===== src/rtl/id_operand_stage.sv =====
// id_operand_stage: decode-side operand fetch and ID/EX pipeline register.
//   Reads the two source operands from the register file and handles the
//   collision with a same-cycle writeback. It detects the load-use hazard
//   against the instruction already held in ID/EX, and drives a
//   valid/ready handshake toward EX. A saturating counter records the
//   cycles in which decode offers an instruction that this stage cannot
//   accept.
// Configuration macro: OPFWD_WB_BYPASS_EN
//   defined   : wb_rd is bypassed into a matching operand, with no stall.
//   undefined : the stage stalls one cycle until the register file holds
//               the new value.
// Ports:
//   clk, rst                     clock; asynchronous active-high reset
//   id_valid / id_ready          decode handshake
//   id_rs1Addr/id_rs2Addr/id_rdAddr, id_imm, id_ctrl, id_isLoad
//                                decoded instruction
//   rf_rs1Addr/rf_rs2Addr -> rf_rs1/rf_rs2
//                                register-file read port pair
//   wb_LoadRF, wb_rdAddr, wb_rd  writeback bus into the register file
//   ex_valid / ex_ready          execute handshake
//   ex_rs1, ex_rs2, ex_imm, ex_rdAddr, ex_ctrl, ex_isLoad
//                                registered ID/EX payload
//   flush                        kills the ID/EX contents
//   stall_cnt                    saturating count of stall cycles

// Per-operand select: zero register, writeback match, rf data.
module id_operand_sel (
  input  logic [4:0]  idx,
  input  logic [31:0] rf,
  input  logic        wb_LoadRF,
  input  logic [4:0]  wb_rdAddr,
  input  logic [31:0] wb_rd,
  output logic [31:0] op,
  output logic        wb_hit
);
  assign wb_hit = wb_LoadRF & (wb_rdAddr == idx) & (idx != 5'd0);
`ifdef OPFWD_WB_BYPASS_EN
  assign op = (idx == 5'd0) ? 32'h0 : (wb_hit ? wb_rd : rf);
`else
  // The stage stalls on wb_hit, so rf data is always current when it is used.
  logic unused_wb;
  assign unused_wb = ^wb_rd;
  assign op = (idx == 5'd0) ? 32'h0 : rf;
`endif
endmodule

module id_operand_stage #(
  parameter int CTRL_W = 16
) (
  input  logic              clk,
  input  logic              rst,
  input  logic              id_valid,
  output logic              id_ready,
  input  logic [4:0]        id_rs1Addr,
  input  logic [4:0]        id_rs2Addr,
  input  logic [4:0]        id_rdAddr,
  input  logic [31:0]       id_imm,
  input  logic [CTRL_W-1:0] id_ctrl,
  input  logic              id_isLoad,
  output logic [4:0]        rf_rs1Addr,
  output logic [4:0]        rf_rs2Addr,
  input  logic [31:0]       rf_rs1,
  input  logic [31:0]       rf_rs2,
  input  logic              wb_LoadRF,
  input  logic [4:0]        wb_rdAddr,
  input  logic [31:0]       wb_rd,
  output logic              ex_valid,
  input  logic              ex_ready,
  output logic [31:0]       ex_rs1,
  output logic [31:0]       ex_rs2,
  output logic [31:0]       ex_imm,
  output logic [4:0]        ex_rdAddr,
  output logic [CTRL_W-1:0] ex_ctrl,
  output logic              ex_isLoad,
  input  logic              flush,
  output logic [15:0]       stall_cnt
);
  localparam int NUM_OPS = 2;

  logic [NUM_OPS-1:0][4:0]  src_idx;
  logic [NUM_OPS-1:0][31:0] rf_data;
  logic [NUM_OPS-1:0][31:0] op;
  logic [NUM_OPS-1:0]       wb_hit;
  logic                     hz_lu, hz_wb, advance, take;

  assign rf_rs1Addr = id_rs1Addr;
  assign rf_rs2Addr = id_rs2Addr;
  assign src_idx    = {id_rs2Addr, id_rs1Addr};
  assign rf_data    = {rf_rs2, rf_rs1};

  for (genvar g = 0; g < NUM_OPS; g++) begin : g_op
    id_operand_sel u_sel (
      .idx      (src_idx[g]),
      .rf       (rf_data[g]),
      .wb_LoadRF(wb_LoadRF),
      .wb_rdAddr(wb_rdAddr),
      .wb_rd    (wb_rd),
      .op       (op[g]),
      .wb_hit   (wb_hit[g])
    );
  end

  // A load in ID/EX cannot feed its result to the next instruction. The
  // hazard clears once the load moves on, which gives exactly one bubble.
  assign hz_lu = ex_valid & ex_isLoad & (ex_rdAddr != 5'd0) &
                 ((ex_rdAddr == id_rs1Addr) | (ex_rdAddr == id_rs2Addr));

`ifdef OPFWD_WB_BYPASS_EN
  assign hz_wb = 1'b0;
`else
  assign hz_wb = |wb_hit;
`endif

  // ID/EX is free, or it is being drained on this edge. The second case
  // lets a new instruction enter on the same edge, giving full throughput.
  assign advance  = ~ex_valid | ex_ready;
  assign id_ready = ~rst & advance & ~hz_lu & ~hz_wb & ~flush;
  assign take     = id_valid & id_ready;

  always_ff @(posedge clk or posedge rst) begin
    if (rst) begin
      ex_valid  <= 1'b0;
      ex_rs1    <= '0;
      ex_rs2    <= '0;
      ex_imm    <= '0;
      ex_rdAddr <= '0;
      ex_ctrl   <= '0;
      ex_isLoad <= 1'b0;
    end else if (flush) begin
      ex_valid <= 1'b0;
    end else if (advance) begin
      ex_valid <= take;
      if (take) begin
        ex_rs1    <= op[0];
        ex_rs2    <= op[1];
        ex_imm    <= id_imm;
        ex_rdAddr <= id_rdAddr;
        ex_ctrl   <= id_ctrl;
        ex_isLoad <= id_isLoad;
      end
    end
  end

  always_ff @(posedge clk or posedge rst) begin
    if (rst)
      stall_cnt <= '0;
    else if (id_valid & ~id_ready & ~flush & (stall_cnt != 16'hFFFF))
      stall_cnt <= stall_cnt + 16'd1;
  end
endmodule


===== config.mk =====
export PLATFORM = asap7
export DESIGN_NAME = id_operand_stage
export DESIGN_NICKNAME = d
export VERILOG_FILES = /design/src/rtl/id_operand_stage.sv
export SDC_FILE = /design/constraint.sdc
export NUM_CORES = 1
export LEC_CHECK = 0
export BUFFER_PORTS_ARGS = -buffer_cell BUFx4_ASAP7_75t_R
export CORE_ASPECT_RATIO = 0.75
export CORE_MARGIN = 1
export CORE_UTILIZATION = 45
export CORNER = BC
export CTS_BUF_LIST = BUFx2_ASAP7_75t_R BUFx4_ASAP7_75t_R BUFx8_ASAP7_75t_R
export DETAILED_ROUTE_END_ITERATION = 12
export MAX_ROUTING_LAYER = M5
export PLACE_DENSITY = 0.75
export SLEW_MARGIN = 20
export SYNTH_ARGS = -nofsm -noshare
export SYNTH_HDL_FRONTEND = slang
export SYNTH_HIERARCHICAL = 1
export SYNTH_MINIMUM_KEEP_SIZE = 0
export SYNTH_SLANG_ARGS = --single-unit

===== constraint.sdc =====
# times in ps, capacitances in fF
create_clock -name clk -period 315 [get_ports clk]
set_input_delay 15.75 -clock clk [delete_from_list [all_inputs] [get_ports clk]]
set_output_delay 15.75 -clock clk [all_outputs]
set_load 2 [all_outputs]

Word level (Yosys, flattened, before mapping)
Cells that the tools add are included.

cells by class
  $add $sub $neg = 1
  equality and inequality tests = 5
  mux-type cells = 4
  bitwise logic cells = 23
  reduce and logical (&&, ||, !) cells = 8

operators with widths
  cell                                                             number
  32-bit two-way mux                                               2
  5-bit equality test                                              4
  16-bit by 1-bit adder with 16-bit output, second input constant  1
  16-bit != test, second input constant                            1
  1-bit AND                                                        15
  5-bit nonzero test                                               3
  5-bit zero test                                                  2
  1-bit inverter                                                   6
  3-bit AND reduction                                              1
  1-bit two-way mux                                                2
  1-bit OR                                                         2
  2-bit nonzero test                                               1
  2-bit OR reduction                                               1

storage, ports and cells
  bits in registers = 135
  bits of input ports = 171
  output and inout port bits = 146
  word-level logic and storage cells = 49

Longest topological paths before layout
Gate-level depths: netlist (run 1).

  word-level depth = 11
  gate-level depth with buffers = 9
  mapped depth without buffers = 7

Hierarchy
The synthesis (run 1) kept the hierarchy.

modules (own cells, without submodules)
  module            times used  cells each  area each (um^2)  sequential area each (um^2)
  id_operand_stage  1           615         90.513            51.176
  id_operand_sel    2           45          4.272             0.000

Worst setup path before layout (run 1)
Ideal clock, no wire load.

  path kind = input-to-reg
  from = input id_rs2Addr[1]
  to = register ex_ctrl[15]
  setup time = 5.2 ps
  arrival = 256.5 ps
  data required time = 309.8 ps
  path slack = 53.2 ps
  stages = 9
  buffers on the path = 3
  path through = OR5x2 OA211x2 AND4x2 OR5x1 OR3x1 BUFx2 BUFx2 BUFx2 OA21x2

on the way
  longest elaborated chain between the ends = 9
  elaborated cells between the ends (all ways) = 15
  classes of those cells = eq/ne (2); bitwise (10); reduce/logical (3)

RTL lines
  what                                      RTL line  text
  from (decl)                               55        input logic [4:0] id_rs2Addr,
  5-bit equality test                       36        assign wb_hit = wb_LoadRF & (wb_rdAddr == idx) & (idx != 5'd0);
  1-bit AND                                 36
  1-bit AND (*)                             36
  via wb_hit[1]                             83        logic [NUM_OPS-1:0] wb_hit;
  2-bit OR reduction (*)                    111       assign hz_wb = |wb_hit;
  1-bit inverter (*)                        117       assign id_ready = ~rst & advance & ~hz_lu & ~hz_wb & ~flush;
  1-bit AND (*) (2 in series)               117
  1-bit AND (*)                             118       assign take = id_valid & id_ready;
  3-bit AND reduction (no source line) (*)  --
  to (signal assigned)                      138       ex_ctrl <= id_ctrl;
  to (decl)                                 73        output logic [CTRL_W-1:0] ex_ctrl,

The timed path passes the listed nets; every way through them passes the cells marked *.
A chain may end at the register's enable or synchronous reset.

Final worst setup path (run 1)
  from = register ex_rdAddr[4]
  to = register ex_imm[11]

on the way
  longest elaborated chain between the ends = 9
  elaborated cells between the ends (all ways) = 12
  classes of those cells = eq/ne (2); bitwise (8); reduce/logical (2)

RTL lines
  what                                                              RTL line  text
  from (decl)                                                       72        output logic [4:0] ex_rdAddr,
  from (signal assigned)                                            137       ex_rdAddr <= id_rdAddr;
  5-bit equality test / 5-bit nonzero test (equally long branches)  106, 105
  1-bit OR / 1-bit AND (equally long branches)                      106, 105
  1-bit AND (*)                                                     105       assign hz_lu = ex_valid & ex_isLoad & (ex_rdAddr != 5'd0) &
  1-bit inverter (*)                                                117
  1-bit AND (*) (3 in series)                                       117
  1-bit AND (*)                                                     118
  3-bit AND reduction (no source line) (*)                          --
  to (signal assigned)                                              136       ex_imm <= id_imm;
  to (decl)                                                         71        output logic [31:0] ex_imm,

Mark *: on every way between the ends. The rest lies on a longest branch, timed or not.

==> results.md, run 1 <==
- Status: finished with violations
- Failing checks: negative hold slack
- Synth cell count leaders: INVx1 (144), DFFASRHQNx1 (135), NAND2x1 (119), OA21x2 (119), AND2x2 (65)
- Largest net degree at the start of global routing: slightly above 60
- Final Max Tran Viols: 0
- Hold buffer count at cts: around 230
- Worst Setup End Kind: flop
- Kind of critical path: flop to flop
- Clk_skew: 4.23 ps
- Cells after Synth: roughly 710
- Hold WS: -8.13 ps
- Total CTS buffers: 17
- Worst skew pair latency: 58 ps
- Core box area: between 200 and 250 µm²
- Worst-case vdd ir drop: around 4.7 mV
- Gr ovfl total: 0
- Leading area contributor after synthesis: DFFASRHQNx1
- Pleak: about 0.094 µW
- Bufs and invs on worst path: 2
- Top_reg_cell synth: DFFASRHQNx1
- GRT Resource Usage Total: around 14%
- Chip Height: between 10 and 15 µm
- Mapped Area: a little under 100 µm²
- Combinational power share: about 39%
- Design internal power: between 1500 and 2000 µW
- ANT cells: 0
- Worst endpoint data arrival time: roughly 330 ps
- Total wire length: ~2600 µm
- Reg clk slew, reported paths: roughly 13 ps
- Yosys Warn Count: 34
- H-tree levels: 4
- Yosys top cell area share: about half
- M3 wire len: between 1000 and 1500 µm
- FF-to-FF End: ex_imm[11]
- DR WL/cell: ~1.8 µm
- Post-route cell area: about 160 µm²
- Placed cell area: 135 µm²
- Pwr dens: 15200 nW/µm²
- Worst Max-Slew Pin Slew: 170 ps
- Critical Path Fanout Max: 58
- Post-CTS resize count: 0
- Post-synth ARST share: 100%
- # clock sinks: 135
- Gpl congestion: slightly above 0.6
- Sequential power share: a little under two fifths
- Hold crit path type: input port to asynchronous set/reset pin
- Post-CTS setup buffers: 0
- Routed Antenna Nets: 0
- # DRC: 0
- Clock Tree Root: BUFx4
- CTS tree: done
- Synthesized flop and latch total: roughly 140
- Share of cells above drive strength 1: a little under 60%
- CP top delay family: simple AND/OR/NAND/NOR gates
- Sw Ratio: between 30% and 40%
- FP Rows: 47
- CP Depth: 8
- Final period utilization: between 90% and 100%
- Die area: approximately 280 µm²
- Fillers: around 1000
- R2r startpoint: ex_rdAddr[4]
- Area contributors post-synth: DFFASRHQNx1 (52%), OA21x2 (12%), NAND2x1 (11%)
- Die W: about 19 µm
- M4 wire length: between 300 and 400 µm
- Req. time, crit path: between 300 and 400 ps
- Initial core utilization: between 40% and 50%
- Number of global-route vias before repair: between 8000 and 9000
- Multi-input combinational cell area: 38.0 µm²
- First-pass DRT Iterations: 4
- Sequential standard cell area: just over 50 µm²
- Post-synth cell types: 26
- Sequential area share after synthesis: 51.7%
- Max incr delay on CP: 57 ps
- Slew headroom: 46.7%
- Via Count: between 8000 and 9000
- R2R Setup Slk: between 20 and 30 ps
- Fin crit period: 290 ps
- Clk network pwr share: 23.6%
- Most frequent cell after synthesis: INVx1
- Synthesized area per cell: between 0.1 and 0.15 µm²
- Slowest cell on crit path: DFFASRHQNx1
- CTS Buffer Depth: 2
- Synth-to-layout area growth: 59.6%
- M2 WL: ~930 µm
- Nets@finish: between 1500 and 2000
- Total chip power: ~2400 µW
- Setup TNS Final: 0 ps
- Number of DRC markers in iteration 0: ~200
- First-pass GRT wire length: ~4000 µm
- Final setup vio count: 0
- Buffers on Ports: 284
- CP Launch Point: ex_rdAddr[4]
- Final worst setup slack: 25.0 ps
- F_max: around 3.4 GHz
- Final Hold Fails: 12
- CP Launch Type: flop
- Via-to-Cell Ratio: around 5.8
- # IOs: around 320
- Max-cap viol count: 0
- Crit path to: ex_imm[11]
- NetSw: between 700 and 800 µW
- CP cell instances: AND5x1 > OR3x1 > AOI21x1 > OR3x4 > BUFx6f > NAND2x1 > OA21x2 > BUFx2
- Dpl ws: 22.1 ps
- DP HPWL: around 1800 µm
- Unrepaired setup endpoints after global routing: no
- FF-to-FF path depth: 8
==> cells in the final DEF, fill, tap and decap left out <==
master,Yosys,routed
BUFx4,0,285
BUFx2,36,261
INVx1,144,143
DFFASRHQNx1,135,135
TIEHIx1,1,135
NAND2x1,119,119
OA21x2,119,119
AND2x2,65,65
XNOR2x2,25,25
BUFx8,0,19
NOR2x1,10,10
AOI21x1,9,9
BUFx3,6,8
OR5x1,5,5
OA211x2,5,5
AND3x1,5,5
INVx3,0,5
OR3x1,5,4
AND4x2,4,4
INVx4,0,3
BUFx6f,1,3
OR4x2,2,2
INVx5,0,2
INVx2,0,2
OR5x2,2,2
AND5x1,1,1
OR3x4,0,1
OR4x1,1,1
OAI21x1,1,1
AO22x1,1,1
NOR3x1,1,1
XNOR2x1,1,1
BUFx24,0,1
==> cell type report <==
type,count,area share (%)
Clock inverter,11,0.553
Multi-Input combinational cell,381,24.1
Tie cell,135,3.74
Sequential cell,135,32.4
Inverter,144,4.00
Timing Repair Buffer,556,31.3
Tap cell,94,1.73
Clock buffer,21,2.21
==> cell families (layout without fill, tap and decap cells) <==
family	after synthesis	in the layout	share of synthesized area (%)
flip-flops	135	135	51.7
buffers and inverters	188	732	9.95
other	1	135	0.0442
AO/OA/AOI/OAI	135	135	14.2
XOR/XNOR	26	26	4.22
AND/OR/NAND/NOR	220	220	20.0
==> routing by layer <==
layer  share of wire, %  GRT usage (%)
M7                    0              -
M4                   13           5.11
M3                   46           20.3
M2                   36           24.5
M5                  4.5           3.61
M6                    0              -
==> per-stage QoR <==
stage / utilization [%] / std cells
floorplan: - / 839
global placement: 62.2 / 1185
detailed placement: 62.2 / 1185
CTS: 71.9 / 1444
global route: 73.0 / 1477
finish: 73.0 / 1477
==> flip-flops by register name, indices dropped and copies added (netlist names) <==
name       flops
ex_ctrl       16
ex_imm        32
ex_isLoad      1
ex_rdAddr      5
ex_rs1        32
ex_rs2        32
ex_valid       1
stall_cnt     16
==> how the worst min path moves through the flow <==
stage,startpoint,endpoint,slack (ps),cells after the start
2_1_floorplan,id_valid,ex_valid,18,1
3_3_place_gp,id_valid,ex_valid,37,2
3_5_place_dp,id_valid,ex_valid,37,2
4_1_cts,id_rdAddr[0],ex_rdAddr[0],0.009,4
5_1_grt,rst,ex_ctrl[13],-8,3
6_report,rst,ex_ctrl[13],-8,3
==> power by group through the flow <==
stage               combinational [µW]  sequential (µW)  clock (µW)
finish                             941              894         567
global route                       979              902         593
CTS                                929              893         572
detailed placement                 834              904           0
global placement                   827              904           0
floorplan                          492              898           0
==> worst reg2reg max path: cells and delay by family (launching register included) <==
family	cells	stage delay (ps)
compound gates	2	32
flops	1	57
simple gates	4	150
buf+inv	2	39
Power figures use the tool's default switching activity.
==> inputs of run 2 (changes only) <==
--- a/config.mk
+++ b/config.mk
@@ -5,6 +5,7 @@
 export SDC_FILE = /design/constraint.sdc
 export NUM_CORES = 1
 export LEC_CHECK = 0
+export ABC_AREA = 1
 export BUFFER_PORTS_ARGS = -buffer_cell BUFx4_ASAP7_75t_R
 export CORE_ASPECT_RATIO = 0.75
 export CORE_MARGIN = 1
@@ -13,10 +14,12 @@
 export CTS_BUF_LIST = BUFx2_ASAP7_75t_R BUFx4_ASAP7_75t_R BUFx8_ASAP7_75t_R
 export DETAILED_ROUTE_END_ITERATION = 12
 export MAX_ROUTING_LAYER = M5
-export PLACE_DENSITY = 0.75
+export PLACE_DENSITY = 0.72
+export RECOVER_POWER = 25
 export SLEW_MARGIN = 20
 export SYNTH_ARGS = -nofsm -noshare
 export SYNTH_HDL_FRONTEND = slang
 export SYNTH_HIERARCHICAL = 1
 export SYNTH_MINIMUM_KEEP_SIZE = 0
 export SYNTH_SLANG_ARGS = --single-unit
+export TNS_END_PERCENT = 10
==> results.md, run 2 <==
- # DRC: 0 (unchanged)
- Via Count: 9753 (+14%)
- Synth cell count leaders: NAND2x2 (241), INVx1 (144), NAND2x1 (141)
- Mapped Area: 138 µm² (+39%)
- Fillers: 1373 (+39%)
- Yosys top cell area share: 37.1% (-15 points)
- First-pass DRT Iterations: 4 (unchanged)
- Chip Height: 17.2 µm (+16%)
- Max-cap viol count: 1 (+1)
- Clk_skew: 4.61 ps (+0.381 ps)
- Post-CTS resize count: 0 (unchanged)
- Synthesized flop and latch total: 135 (unchanged)
- Post-synth cell types: 28 (+7.7%)
- CTS tree: done
- Final setup vio count: 0 (unchanged)
- Number of DRC markers in iteration 0: 159 (-21%)
- Critical Path Fanout Max: 16 (-72%)
- Post-synth ARST share: 100% (unchanged)
- Sequential area share after synthesis: 37.1% (-15 points)
- Synth-to-layout area growth: 42.7%
- Cells after Synth: 912 (+29%)
- Top_reg_cell synth: DFFASRHQNx1
- Kind of critical path: flop to flop
- Share of cells above drive strength 1: 60.7% (+2.0 points)
- Worst endpoint data arrival time: 317 ps (-16 ps)
- Nets@finish: 1787 (+16%)
- H-tree levels: 4 (unchanged)
- Gpl congestion: 0.590 (-3.5%)
- CP Launch Type: flop
- Req. time, crit path: 359 ps (about the same)
- Die area: 381 µm² (+34%)
- Most frequent cell after synthesis: NAND2x2
- Yosys Warn Count: 34 (unchanged)
- FP Rows: 55 (+17%)
- Final Hold Fails: 0 (-12)
- Failing checks: max-capacitance violations, max-slew violations
- Largest net degree at the start of global routing: 105 (+72%)
- Number of global-route vias before repair: 9970 (+23%)
- CTS Buffer Depth: 2 (unchanged)
- First-pass GRT wire length: 4980 µm (+25%)
- Die W: 22.2 µm (+16%)
- Clock Tree Root: BUFx4
- ANT cells: 0 (unchanged)
- Slew headroom: -34.9% (-82 points)
- DR WL/cell: 1.74 µm (-1.4%)
- Pleak: 0.127 µW (+35%)
- Core box area: 299 µm² (+38%)
- Status: finished with violations
- Worst-case vdd ir drop: 4.58 mV (-2.3%)
- Worst Setup End Kind: flop
- Worst Max-Slew Pin Slew: 432 ps (+261 ps)
- Fin crit period: 274 ps (-16.3 ps)
- Most common cell after layout, fill and taps aside: BUFx2
- Hold WS: 3.90 ps (+12.0 ps)
- Area contributors post-synth: DFFASRHQNx1 (37%), NAND2x2 (25%), NAND2x1 (8.9%)
- # IOs: 317 (unchanged)
- Unrepaired setup endpoints after global routing: no
- Most frequent cells in the layout: BUFx2 (295), BUFx4 (284), NAND2x2 (241), INVx1 (144), NAND2x1 (141)
- Synthesized area per cell: 0.151 µm² (+7.6%)
- Pwr dens: 12200 nW/µm² (-20%)
- Post-Place Cells: 1415 (+19%)
- Final Max Tran Viols: 105 (+105)
- Multi-input combinational cell area: 73.1 µm² (+92%)
- Buffers on Ports: 284 (unchanged)
- Reg clk slew, reported paths: 13 ps (about the same)
- Final period utilization: 86.9% (-5.2 points)
- Setup TNS Final: 0 ps (unchanged)
- Leading area contributor after synthesis: DFFASRHQNx1
- Gr ovfl total: 0 (unchanged)
- # clock sinks: 135 (unchanged)
- Via-to-Cell Ratio: 5.61 (-2.9%)
- Total CTS buffers: 17 (unchanged)
- Regs by FF count: ex_imm x32, ex_rs1 x32, ex_rs2 x32
- DP HPWL: 2170 µm (+24%)
- Final std cells w/o fill: 1738 (+18%)
- Routed Antenna Nets: 0 (unchanged)
- F_max: 3.65 GHz (+5.9%)
- Hold crit path type: input port to flop
- Initial core utilization: 46.1% (+0.36 points)
- Sequential standard cell area: 51.2 µm² (unchanged)
- Worst skew pair latency: 60 ps (about the same)
- GRT Resource Usage Total: 13.3% (-0.88 points)
- Total wire length: 3020 µm (+16%)
-- run 2: worst max-delay path: stages (launching register included) --
cell         delay (ps)
DFFASRHQNx1          66
XOR2x2               33
NAND3x1              14
NOR2x1               11
OAI21x1              14
NAND2x1              12
NOR2x2               18
BUFx3                43
NAND2x2               9
BUFx2                18
NAND2x2               8
-- run 2: per-layer routing --
| metal | vias to the layer above | routed length [µm] | GRT usage [%] |
|---|---|---|---|
| M1 | 3868 | - | - |
| M2 | 5152 | 1020 | 21.4 |
| M3 | 549 | 1490 | 20.6 |
| M4 | 184 | 368 | 4.88 |
| M5 | 0 | 146 | 3.05 |
| M6 | 0 | 0 | - |
| M7 | - | 0 | - |
-- run 2: final timing paths --
check                        startpoint            to  slack [ps]  depth (start not counted)
setup / recovery           ex_rdAddr[4]   ex_ctrl[15]          41                         10
hold / removal               rf_rs1[19]    ex_rs1[19]           4                          5
setup reg to reg           ex_rdAddr[4]   ex_ctrl[15]          41                         10
hold reg to reg              ex_rs2[22]    ex_rs2[22]          49                          3
max in group asynchronous           rst  ex_rdAddr[3]          70                          5
min in group asynchronous           rst    ex_ctrl[9]          16                          4
-- run 2: layout make-up --
| cell class | instances | area share [%] |
|---|---|---|
| Sequential cell | 135 | 26.0 |
| Tap cell | 110 | 1.63 |
| Clock buffer | 19 | 1.65 |
| Tie cell | 135 | 3.00 |
| Clock inverter | 12 | 0.474 |
| Inverter | 150 | 3.38 |
| Timing Repair Buffer | 599 | 26.7 |
| Multi-Input combinational cell | 578 | 37.1 |
-- run 2: cell families (layout without fill, tap and decap cells) --
kind of cell    after synthesis  in the layout  share of synthesized area, %
simple gates                516            516                          46.7
compound gates               29             29                          2.43
buf+inv                     198            780                          9.88
xor+xnor                     33             33                          3.88
other cells                   1            135                        0.0317
flops                       135            135                          37.1
-- run 2: timing repair --
action / in CTS / in global routing
endpoints found under the hold margin: 150 / 2
setup buffers: 0 / 0
hold buffers: 290 / 2
-- run 2: where the power goes --
| group | internal [µW] | switching (µW) | leakage [µW] |
|---|---|---|---|
| sequential | 681 | 55.5 | 0.0151 |
| combinational | 552 | 557 | 0.108 |
| clock | 285 | 271 | 0.00347 |
| total | 1520 | 883 | 0.127 |
-- run 2: stage by stage --
stage          utilization, %  worst slack, ps  cell area [µm²]  power (µW)
2_1_floorplan               -             35.7              144        1450
3_3_place_gp             57.3             40.6              171        1780
3_5_place_dp             57.3             38.0              171        1790
4_1_cts                  65.8             45.1              197        2410
5_1_grt                  65.8             32.9              197        2480
6_report                 65.8             41.3              197        2400
==> inputs of run 3 (changes only) <==
--- a/config.mk
+++ b/config.mk
@@ -7,15 +7,16 @@
 export LEC_CHECK = 0
 export ABC_AREA = 1
 export BUFFER_PORTS_ARGS = -buffer_cell BUFx4_ASAP7_75t_R
+export CELL_PAD_IN_SITES_DETAIL_PLACEMENT = 2
+export CELL_PAD_IN_SITES_GLOBAL_PLACEMENT = 2
 export CORE_ASPECT_RATIO = 0.75
 export CORE_MARGIN = 1
-export CORE_UTILIZATION = 45
+export CORE_UTILIZATION = 36
 export CORNER = BC
 export CTS_BUF_LIST = BUFx2_ASAP7_75t_R BUFx4_ASAP7_75t_R BUFx8_ASAP7_75t_R
 export DETAILED_ROUTE_END_ITERATION = 12
 export MAX_ROUTING_LAYER = M5
-export PLACE_DENSITY = 0.72
-export RECOVER_POWER = 25
+export PLACE_DENSITY_LB_ADDON = 0.1
 export SLEW_MARGIN = 20
 export SYNTH_ARGS = -nofsm -noshare
 export SYNTH_HDL_FRONTEND = slang
==> results.md, run 3 (synthesis gave the netlist of run 2 again) <==
- Status: finished clean
- Design internal power: 1560 µW (+2.9%)
- DP HPWL: 2470 µm (+14%)
- Pwr dens: 12800 nW/µm² (+5.2%)
- Fillers: 2545 (+85%)
- Clock Tree Root: BUFx8
- Worst skew pair latency: 49 ps (-10 ps)
- Max-cap viol count: 0 (-1)
- # IOs: 317 (unchanged)
- Post-CTS resize count: 0 (unchanged)
- H-tree levels: 4 (unchanged)
- Total CTS buffers: 17 (unchanged)
- Final period utilization: 87.4% (+0.45 points)
- CP most frequent cell: NAND2x1
- Via-to-Cell Ratio: 5.79 (+3.2%)
- Final Max Tran Viols: 0 (-100%)
- Worst Setup End Kind: flop
- Most frequent cells in the layout: BUFx4 (284), NAND2x2 (241), BUFx2 (177), INVx1 (143), NAND2x1 (141)
- Final setup vio count: 0 (unchanged)
- Dpl ws: 26.6 ps (-11.3 ps)
- Buffers on Ports: 284 (unchanged)
- Reg clk slew, reported paths: 13 ps (about the same)
- Clk_skew: 3.60 ps (-1.02 ps)
- Hold crit path type: input port to flop
- Worst endpoint data arrival time: 311 ps (-7 ps)
- Pleak: 0.121 µW (-4.5%)
- Most common cell after layout, fill and taps aside: BUFx4
- Total wire length: 3620 µm (+20%)
- Sequential power share: 30.2% (-0.5 points)
- First-pass DRT Iterations: 4 (unchanged)
- Sw Ratio: 36.1% (-0.71 points)
- NetSw: 881 µW (-0.20%)
- Post-layout util: 50.4% (-15 points)
- Unrepaired setup endpoints after global routing: no
- Combinational power share: 45.1% (-1.1 points)
- Die W: 24.6 µm (+11%)
- # clock sinks: 135 (unchanged)
- Kind of critical path: flop to flop
- Max incr delay on CP: 67 ps (about the same)
- Fin crit period: 275 ps (+1.42 ps)
- Chip Height: 18.9 µm (+10%)
- DR WL/cell: 2.20 µm (+27%)
- Die area: 466 µm² (+22%)
- Slew headroom: 61.3% (+96 points)
- Gpl congestion: 0.562 (-4.8%)
- CTS Buffer Depth: 2 (unchanged)
- FP Rows: 62 (+13%)
- Core box area: 378 µm² (+26%)
- Largest net degree at the start of global routing: 102 (-2.9%)
- CP Launch Type: flop
- Gr ovfl total: 0 (unchanged)
- Slowest cell on crit path: DFFASRHQNx1
- GRT Resource Usage Total: 12.7% (-0.56 points)
- Final worst setup slack: 39.8 ps (-1.42 ps)
- Worst Max-Slew Pin Slew: 124 ps (-308 ps)
- Routed Antenna Nets: 0 (unchanged)
- Number of global-route vias before repair: 9788 (-1.8%)
- Regs by FF count: ex_imm x32, ex_rs1 x32, ex_rs2 x32
- Clk network pwr share: 24.8% (+1.6 points)
- Critical Path Fanout Max: 21 (+5)
- First-pass GRT wire length: 5630 µm (+13%)
- Req. time, crit path: 351 ps (-8 ps)
- Setup TNS Final: 0 ps (unchanged)
- Number of DRC markers in iteration 0: 111 (-30%)
- CTS tree: done
- F_max: 3.63 GHz (-0.52%)
- Via Count: 9506 (-2.5%)
- Initial core utilization: 36.5% (-9.6 points)
- # DRC: 0 (unchanged)
- ANT cells: 0 (unchanged)
- CP cell instances: XOR2x2 > NAND3x1 > NOR2x1 > OAI21x1 > NAND2x1 > NOR2x2 > BUFx6f > NAND2x1 > NAND2x2
- Synth-to-layout area growth: 38.1%
- Final Hold Fails: 0 (unchanged)
- Share of cells above drive strength 1: 57.9% (-2.8 points)
- Nets@finish: 1676 (-6.2%)
- Worst-case vdd ir drop: 4.54 mV (-0.86%)
run 3: cell types whose count changed in the layout (fill, tap and decap cells not counted):
cell,previous run,this run
BUFx16f,0,1
INVx5,1,0
INVx1,144,143
BUFx6f,7,14
BUFx8,18,23
INVx4,5,2
BUFx2,295,177
run 3: final timing paths:
check,startpoint,endpoint,slack (ps),cells after the start
hold / removal,ex_ready,ex_valid,4,4
min in group asynchronous,rst,ex_rs1[14],5,3
hold reg to reg,ex_rs2[26],ex_rs2[26],49,3
max in group asynchronous,rst,ex_rs2[13],196,5
setup reg to reg,ex_rdAddr[4],ex_ctrl[1],40,9
setup / recovery,ex_rdAddr[4],ex_ctrl[1],40,9
run 3: power groups by stage:
stage,clock network [µW],logic (µW),registers [µW]
2_1_floorplan,0,715,737
5_1_grt,637,1150,743
3_3_place_gp,0,1040,746
3_5_place_dp,0,1050,748
6_report,605,1100,737
4_1_cts,617,1100,737
run 3: metrics by stage:
step | power, µW | cells | instance area [µm²] | hold slack, ps
after global placement | 1790 | 1434 | 173 | 30.1
after CTS | 2460 | 1641 | 190 | 0.291
after floorplan | 1450 | 1046 | 144 | 11.1
after global routing | 2530 | 1642 | 190 | 0.461
after detailed placement | 1800 | 1434 | 173 | 30.2
final | 2440 | 1642 | 190 | 3.96
run 3: critical path, delay by kind of cell, from the launching register on:
family          cells  cell delay [ps]
xor+xnor            1               33
compound gates      1               13
buf+inv             1               33
simple gates        6               99
flops               1               67
run 3: layout make-up:
cell class                 count  area [µm²]  area share [%]
multi-input combinational    578        73.1            38.4
clock inverter                 7       0.496           0.260
timing repair buffer         488        45.3            23.8
sequential                   135        51.2            26.9
inverter                     150        6.68            3.51
clock buffer                  25        4.17            2.19
tap                          124        3.62            1.90
tie                          135        5.90            3.10
run 3: timing repair:
action                    in CTS  in global routing
setup buffers                  0                  0
hold endpoints to repair     119                  0
hold buffers                 175                  0
run 3: routing by layer:
metal,vias to the layer above,routed length [µm],global-route usage (%)
M6,0,0,-
M2,5217,1350,20.3
M4,204,278,4.40
M1,3644,-,-
M5,0,173,2.91
M7,-,0,-
M3,441,1820,20.1
